## config.mk

```make
export PLATFORM = ihp-sg13g2
export DESIGN_NAME = mul_div_seq
export DESIGN_NICKNAME = d
export VERILOG_FILES = /design/src/rtl/mul_div_pkg.sv /design/src/rtl/mul_div_step.sv /design/src/rtl/mul_div_seq.sv
export SDC_FILE = /design/constraint.sdc
export NUM_CORES = 1
export LEC_CHECK = 0
export BUFFER_PORTS_ARGS = -buffer_cell sg13g2_buf_2
export CAP_MARGIN = 0
export CORE_MARGIN = 20
export CORE_UTILIZATION = 40
export CTS_CLUSTER_SIZE = 8
export DETAILED_ROUTE_END_ITERATION = 7
export PLACE_DENSITY_LB_ADDON = 0.05
export SLEW_MARGIN = 20
export SYNTH_ARGS = -nofsm -noshare
export SYNTH_HDL_FRONTEND = slang
export SYNTH_SLANG_ARGS = --single-unit
```

## constraint.sdc

```tcl
create_clock -name clock -period 4.85 [get_ports clock]
set_clock_uncertainty 0.2 [all_clocks]
set_input_delay 0.97 -clock clock [delete_from_list [all_inputs] [get_ports clock]]
set_output_delay 0.97 -clock clock [all_outputs]
set_load 0.005 [all_outputs]
```

## src/rtl/mul_div_pkg.sv

```systemverilog
// Shared encodings for the sequential multiply/divide unit: op codes, FSM states, WIDTH limits.
package mul_div_pkg;

  localparam int unsigned WIDTH_MIN = 8;
  localparam int unsigned WIDTH_MAX = 64;
  localparam int unsigned CNT_W     = $clog2(WIDTH_MAX);

  typedef enum logic [1:0] {
    OP_MUL  = 2'b00,
    OP_MULU = 2'b01,
    OP_DIV  = 2'b10,
    OP_DIVU = 2'b11
  } op_t;

  typedef enum logic [1:0] {
    ST_IDLE,
    ST_RUN,
    ST_FIX,
    ST_DONE
  } state_t;

endpackage

```

## src/rtl/mul_div_step.sv

```systemverilog
// One radix-2 iteration: shift-add multiply step, or restoring shift-subtract
// divide step when MUL_DIV_SEQ_DIV_EN is defined.
module mul_div_step #(
  parameter int unsigned WIDTH = 32
) (
`ifdef MUL_DIV_SEQ_DIV_EN
  input  logic             i_div,
`endif
  input  logic [WIDTH-1:0] i_opnd,
  input  logic [WIDTH-1:0] i_hi,
  input  logic [WIDTH-1:0] i_lo,
  output logic [WIDTH-1:0] o_hi,
  output logic [WIDTH-1:0] o_lo
);

  logic [WIDTH:0] w_sum;
`ifdef MUL_DIV_SEQ_DIV_EN
  logic [WIDTH:0] w_rem_sh;
  logic [WIDTH:0] w_diff;
`endif

  always_comb begin
    w_sum = {1'b0, i_hi} + (i_lo[0] ? {1'b0, i_opnd} : '0);
    o_hi  = w_sum[WIDTH:1];
    o_lo  = {w_sum[0], i_lo[WIDTH-1:1]};
`ifdef MUL_DIV_SEQ_DIV_EN
    // Bit WIDTH of the difference is the borrow: set means restore.
    w_rem_sh = {i_hi, i_lo[WIDTH-1]};
    w_diff   = w_rem_sh - {1'b0, i_opnd};
    if (i_div) begin
      o_hi = w_diff[WIDTH] ? w_rem_sh[WIDTH-1:0] : w_diff[WIDTH-1:0];
      o_lo = {i_lo[WIDTH-2:0], ~w_diff[WIDTH]};
    end
`endif
  end

endmodule

```

## src/rtl/mul_div_seq.sv

```systemverilog
// Sequential signed/unsigned multiplier, with divider when MUL_DIV_SEQ_DIV_EN is defined.
// Fixed latency: result and done pulse WIDTH+2 edges after the accepting edge.
module mul_div_seq
  import mul_div_pkg::*;
#(
  parameter int unsigned WIDTH = 32
) (
  input  logic             clock,
  input  logic             clear,
  input  logic             start,
  input  logic [1:0]       op,
  input  logic [WIDTH-1:0] a,
  input  logic [WIDTH-1:0] b,
  output logic             busy,
  output logic             done,
  output logic [WIDTH-1:0] hi,
  output logic [WIDTH-1:0] lo,
  output logic             dbz
);

  state_t           r_state, w_next;
  logic [CNT_W-1:0] r_cnt;
  logic [WIDTH-1:0] r_acc_hi, r_acc_lo, r_opnd, r_hi, r_lo;
  logic             r_neg_q, r_dbz_n, r_dbz, r_done;
`ifdef MUL_DIV_SEQ_DIV_EN
  logic             r_div, r_neg_r;
`endif
  op_t              w_op;
  logic             w_signed, w_is_div;
  logic [WIDTH-1:0] w_a_mag, w_b_mag, w_step_hi, w_step_lo;

  assign w_op     = op_t'(op);
  assign w_signed = (w_op == OP_MUL) || (w_op == OP_DIV);
  assign w_is_div = (w_op == OP_DIV) || (w_op == OP_DIVU);
  assign w_a_mag  = (w_signed && a[WIDTH-1]) ? -a : a;
  assign w_b_mag  = (w_signed && b[WIDTH-1]) ? -b : b;

  assign busy = (r_state != ST_IDLE);
  assign done = r_done;
  assign hi   = r_hi;
  assign lo   = r_lo;
  assign dbz  = r_dbz;

  mul_div_step #(.WIDTH(WIDTH)) u_step (
`ifdef MUL_DIV_SEQ_DIV_EN
    .i_div  (r_div),
`endif
    .i_opnd (r_opnd),
    .i_hi   (r_acc_hi),
    .i_lo   (r_acc_lo),
    .o_hi   (w_step_hi),
    .o_lo   (w_step_lo)
  );

  always_ff @(posedge clock or negedge clear) begin
    if (!clear) r_state <= ST_IDLE;
    else        r_state <= w_next;
  end

  always_comb begin
    w_next = r_state;
    case (r_state)
      ST_IDLE: if (start) begin
`ifdef MUL_DIV_SEQ_DIV_EN
        w_next = (w_is_div && (b == '0)) ? ST_FIX : ST_RUN;
`else
        w_next = w_is_div ? ST_DONE : ST_RUN;
`endif
      end
      ST_RUN:  if (r_cnt == CNT_W'(WIDTH - 1)) w_next = ST_FIX;
      ST_FIX:  w_next = ST_DONE;
      ST_DONE: w_next = ST_IDLE;
      default: w_next = ST_IDLE;
    endcase
  end

  always_ff @(posedge clock or negedge clear) begin
    if (!clear) begin
      r_cnt    <= '0;
      r_acc_hi <= '0;
      r_acc_lo <= '0;
      r_opnd   <= '0;
      r_hi     <= '0;
      r_lo     <= '0;
      r_neg_q  <= 1'b0;
      r_dbz_n  <= 1'b0;
      r_dbz    <= 1'b0;
      r_done   <= 1'b0;
`ifdef MUL_DIV_SEQ_DIV_EN
      r_div    <= 1'b0;
      r_neg_r  <= 1'b0;
`endif
    end else begin
      r_done <= 1'b0;
      case (r_state)
        ST_IDLE: if (start) begin
          r_cnt    <= '0;
          r_acc_hi <= '0;
          r_neg_q  <= w_signed & (a[WIDTH-1] ^ b[WIDTH-1]);
          r_dbz_n  <= 1'b0;
`ifdef MUL_DIV_SEQ_DIV_EN
          r_div    <= w_is_div;
          r_neg_r  <= w_signed & a[WIDTH-1];
          if (w_is_div) begin
            r_acc_lo <= w_a_mag;
            r_opnd   <= w_b_mag;
            // Zero divisor: preload the final result; FIX passes it through unchanged.
            if (b == '0) begin
              r_acc_hi <= a;
              r_acc_lo <= '1;
              r_neg_q  <= 1'b0;
              r_neg_r  <= 1'b0;
              r_dbz_n  <= 1'b1;
            end
          end else begin
            r_acc_lo <= w_b_mag;
            r_opnd   <= w_a_mag;
          end
`else
          r_acc_lo <= w_is_div ? '0 : w_b_mag;
          r_opnd   <= w_a_mag;
          r_dbz_n  <= w_is_div;
`endif
        end
        ST_RUN: begin
          r_acc_hi <= w_step_hi;
          r_acc_lo <= w_step_lo;
          r_cnt    <= r_cnt + 1'b1;
        end
        ST_FIX: begin
`ifdef MUL_DIV_SEQ_DIV_EN
          if (r_div) begin
            if (r_neg_q) r_acc_lo <= -r_acc_lo;
            if (r_neg_r) r_acc_hi <= -r_acc_hi;
          end else if (r_neg_q) begin
            {r_acc_hi, r_acc_lo} <= -{r_acc_hi, r_acc_lo};
          end
`else
          if (r_neg_q) {r_acc_hi, r_acc_lo} <= -{r_acc_hi, r_acc_lo};
`endif
        end
        ST_DONE: begin
          r_hi   <= r_acc_hi;
          r_lo   <= r_acc_lo;
          r_dbz  <= r_dbz_n;
          r_done <= 1'b1;
        end
        default: ;
      endcase
    end
  end

endmodule

```

==> impl_metrics.py <==
metrics = {
    "die": {
        "ioPinCount": 136,
        "rows": 61,
        "coreArea_sq_mm": 0.0540,
        "nWellTaps": 0,
        "start_util": 0.408,
        "die_w_microns": 275,
        "die-area_sq_mm": 0.0755,
        "dieHeight_microns": 275,
    },
    "synth": {
        "synthesis.nets": 1642,
        "ys_ff_latch": 172,
        "seq_area_frac_synth": 0.382,
        "netlist_area_sq_mm": 0.0221,
        "syn_inst": 1573,
        "yosys.cell_types.count": 35,
        "yosysWarnings": 1,
        "syn_avg_cell_area_sq_um": 14.0,
    },
    "setup_path": {
        "cp-start-kind": "input pin",
        "crit_top_cell": "nor4_2",
        "r2r_setup_slack_ns": 1.69,
        "crit_chain": "buf_2 -> nor4_2 -> and4_1 -> nand4_1 -> nor4_2 -> nand4_1 -> or4_1 -> nor4_2 -> inv_1 -> nor3_1 -> o21ai_1 -> o21ai_1",
        "max_stage_delay_ns": 0.32,
        "cp.required_ns": 4.89,
        "crit_path_end_kind": "flip-flop",
        "critPathBufInv": 2,
        "cpMaxStageDelayCell": "nand4_1",
        "rr_worst_depth": 15,
        "r2r-start": "r_acc_lo[0]",
        "crit_arrival_ns": 3.24,
        "rr_endpoint": "r_acc_hi[26]",
        "path_class": "input pin to flip-flop",
        "crit_fanout": 4,
        "crit_family": "simple AND/OR/NAND/NOR gates",
    },
    "timing": {
        "worstMarginPinSlew_ns": 0.740,
        "fin_crit_sh": 0.658,
        "finalMaxSlewViolations": 0,
        "period_minus_slack_ns": 3.19,
        "hold_violations": 0,
        "drv_fanout": 1,
        "fin_tns_setup_ns": 0,
        "clock.fmax_ghz": 0.313,
        "rsz0062_at_grt": "false",
        "setup-violations-final": 0,
        "holdWs_ns": 0.0785,
        "relSlewSlack": 0.705,
    },
    "outcome": {
        "status": "finished with violations",
        "violations": "fanout limit",
    },
    "detailed_routing": {
        "ant_nets": 0,
        "wl_per_cell_microns": 29.9,
        "drt-vias-per-instance": 6.54,
        "drt_pass1_iterations": 4,
        "wl_mm": 52.4,
        "vias": 11451,
        "first_iter_violations": 469,
        "drc_errors": 0,
    },
    "clocking": {
        "clock_path_buffers": 3,
        "numCtsBuffers": 49,
        "hold_buffers": 0,
        "cts_sinks": 172,
        "clock-root-buffer": "buf_8",
        "cts_tree": "built",
        "cts_setup_buffers": 0,
        "post_cts_resized": 0,
        "htree_levels": 5,
        "clk_pin_slew_ns": 0.03,
        "insertion_delay_ns": 0.38,
    },
    "layout": {
        "layout_common_cells": "216 x o21ai_1, 172 x dfrbpq_1, 169 x nand2_1, 149 x buf_1, 136 x buf_2",
        "drive_above_1_share": 0.115,
        "syn_to_final_growth_pct": 11.8,
        "fillers": 3331,
        "fin_nets": 1809,
        "mostFrequentLayoutCell": "o21ai_1",
        "num_antenna_cells": 0,
    },
    "placed_design": {
        "dp_hpwl_mm": 40.7,
        "gp_congestion": 0.521,
        "io_buffers": 135,
    },
    "min_path": {
        "hp-class": "flip-flop to flip-flop",
        "whs_endpoint": "hi[26]",
        "hp-start": "hi[26]",
        "worstHoldPathCells": 2,
    },
    "global_routing": {
        "antenna_found_initial": 0,
        "grt_pass1_wl_mm": 80.5,
        "grt_usage": 0.0896,
        "grt_max_degree": 17,
        "grt_pass1_vias": 11696,
        "grt_overflow": 0,
    },
    "power_and_ir_drop": {
        "vdd_drop_max_mv": 7.81,
        "p_leak_nw": 1950,
        "pwr_density_cell_mw_per_mm2": 279,
    },
    "flow_run": {
        "maxCapViolCount": 0,
    },
}
[worst reg2reg max path: stages, from the launching register on]
cell and delay [ns]:
dfrbpq_1 0.29, buf_1 0.27, buf_1 0.28, buf_1 0.22
buf_1 0.20, a21oi_1 0.07, nor3_1 0.18, and2_1 0.16
o21ai_1 0.07, o21ai_1 0.18, a21o_1 0.18, buf_1 0.19
or4_1 0.14, nand4_1 0.15, a221oi_1 0.18, o21ai_1 0.08
[cell type report]
class	count	area (sq um)	share of cell area
Timing Repair Buffer	285	2320	0.0938
Clock buffer	49	1500	0.0610
Clock inverter	12	65.3	0.00265
Sequential cell	172	8430	0.342
Inverter	50	272	0.0110
Multi-Input combinational cell	1182	12100	0.490
[Yosys cell counts]
| master | number | area share |
|---|---|---|
| nand3b_1 | 10 | 0.0058 |
| or4_2 | 1 | 0.00074 |
| a22oi_1 | 48 | 0.024 |
| a221oi_1 | 38 | 0.025 |
| nor4_1 | 22 | 0.011 |
| or3_1 | 5 | 0.0029 |
| nor2b_1 | 16 | 0.0066 |
| and4_1 | 2 | 0.0013 |
| and2_1 | 26 | 0.011 |
| or2_2 | 3 | 0.0015 |
| nand4_1 | 12 | 0.0059 |
| nor4_2 | 6 | 0.0059 |
| mux2_1 | 59 | 0.049 |
| xor2_1 | 36 | 0.024 |
| nand3_1 | 32 | 0.013 |
| buf_2 | 10 | 0.0041 |
| or2_1 | 26 | 0.011 |
| o21ai_1 | 216 | 0.089 |
| nor3_2 | 2 | 0.0015 |
| buf_4 | 4 | 0.0026 |
| dfrbpq_1 | 172 | 0.38 |
| or4_1 | 9 | 0.0059 |
| inv_1 | 50 | 0.012 |
| nor3_1 | 75 | 0.031 |
| xnor2_1 | 72 | 0.047 |
| nor2b_2 | 2 | 0.0012 |
| nor2_1 | 120 | 0.039 |
| a21oi_2 | 2 | 0.0013 |
| nand2b_1 | 34 | 0.014 |
| buf_1 | 155 | 0.051 |
| nand2_1 | 169 | 0.056 |
| and3_1 | 16 | 0.0092 |
| a21o_1 | 32 | 0.018 |
| nand2_2 | 1 | 0.00049 |
| a21oi_1 | 90 | 0.037 |
[report_power, final]
group | internal (W) | total, W | switching (W)
clock | 0.000987 | 0.00149 | 0.000505
combinational | 0.000954 | 0.00222 | 0.00126
sequential | 0.00275 | 0.00317 | 0.000414
[sequential cells by signal, summed over array words and instances (netlist names), 2 cells and up]
signal    count
hi           32
lo           32
r_acc_hi     32
r_acc_lo     32
r_cnt         6
r_opnd       32
r_state       2
[worst max path at each step]
stage / from / end / slack [ns] / depth (start not counted)
6_report: a[1] / r_opnd[31] / 1.66 / 12
5_1_grt: r_acc_lo[0] / r_acc_hi[26] / 1.36 / 15
4_1_cts: a[1] / r_opnd[31] / 1.57 / 12
3_5_place_dp: a[1] / r_opnd[31] / 1.18 / 12
3_3_place_gp: a[1] / r_opnd[31] / 1.26 / 12
2_1_floorplan: b[1] / r_acc_lo[29] / 1.82 / 12
[layer usage]
| metal | wire length (microns) | GRT usage | vias to the layer above |
|---|---|---|---|
| Metal2 | 26800 | 0.209 | 5356 |
| Metal4 | 834 | 0.000567 | 0 |
| Metal5 | 0 | 0 | - |
| Metal3 | 24700 | 0.154 | 173 |
| Metal1 | - | - | 5922 |
[metrics by stage]
step | worst slack [ns] | instances | power (W) | util | instance area, sq um
after floorplan | 1.82 | 1573 | 0.00464 | - | 22100
after global placement | 1.26 | 1689 | 0.00539 | 0.428 | 23100
after detailed placement | 1.18 | 1689 | 0.00540 | 0.428 | 23100
after CTS | 1.57 | 1750 | 0.00691 | 0.457 | 24700
after global routing | 1.36 | 1750 | 0.00730 | 0.457 | 24700
final | 1.66 | 1750 | 0.00688 | 0.457 | 24700
[cell families (layout without fill, tap and decap cells)]
group / after synthesis / in the layout / share of synthesized area
AO/OA/AOI/OAI: 426 / 426 / 0.194
flip-flops: 172 / 172 / 0.382
multiplexers: 59 / 59 / 0.0485
buffers and inverters: 219 / 396 / 0.0701
AND/OR/NAND/NOR: 589 / 589 / 0.234
XOR/XNOR: 108 / 108 / 0.0711
Power figures use the tool's default switching activity.
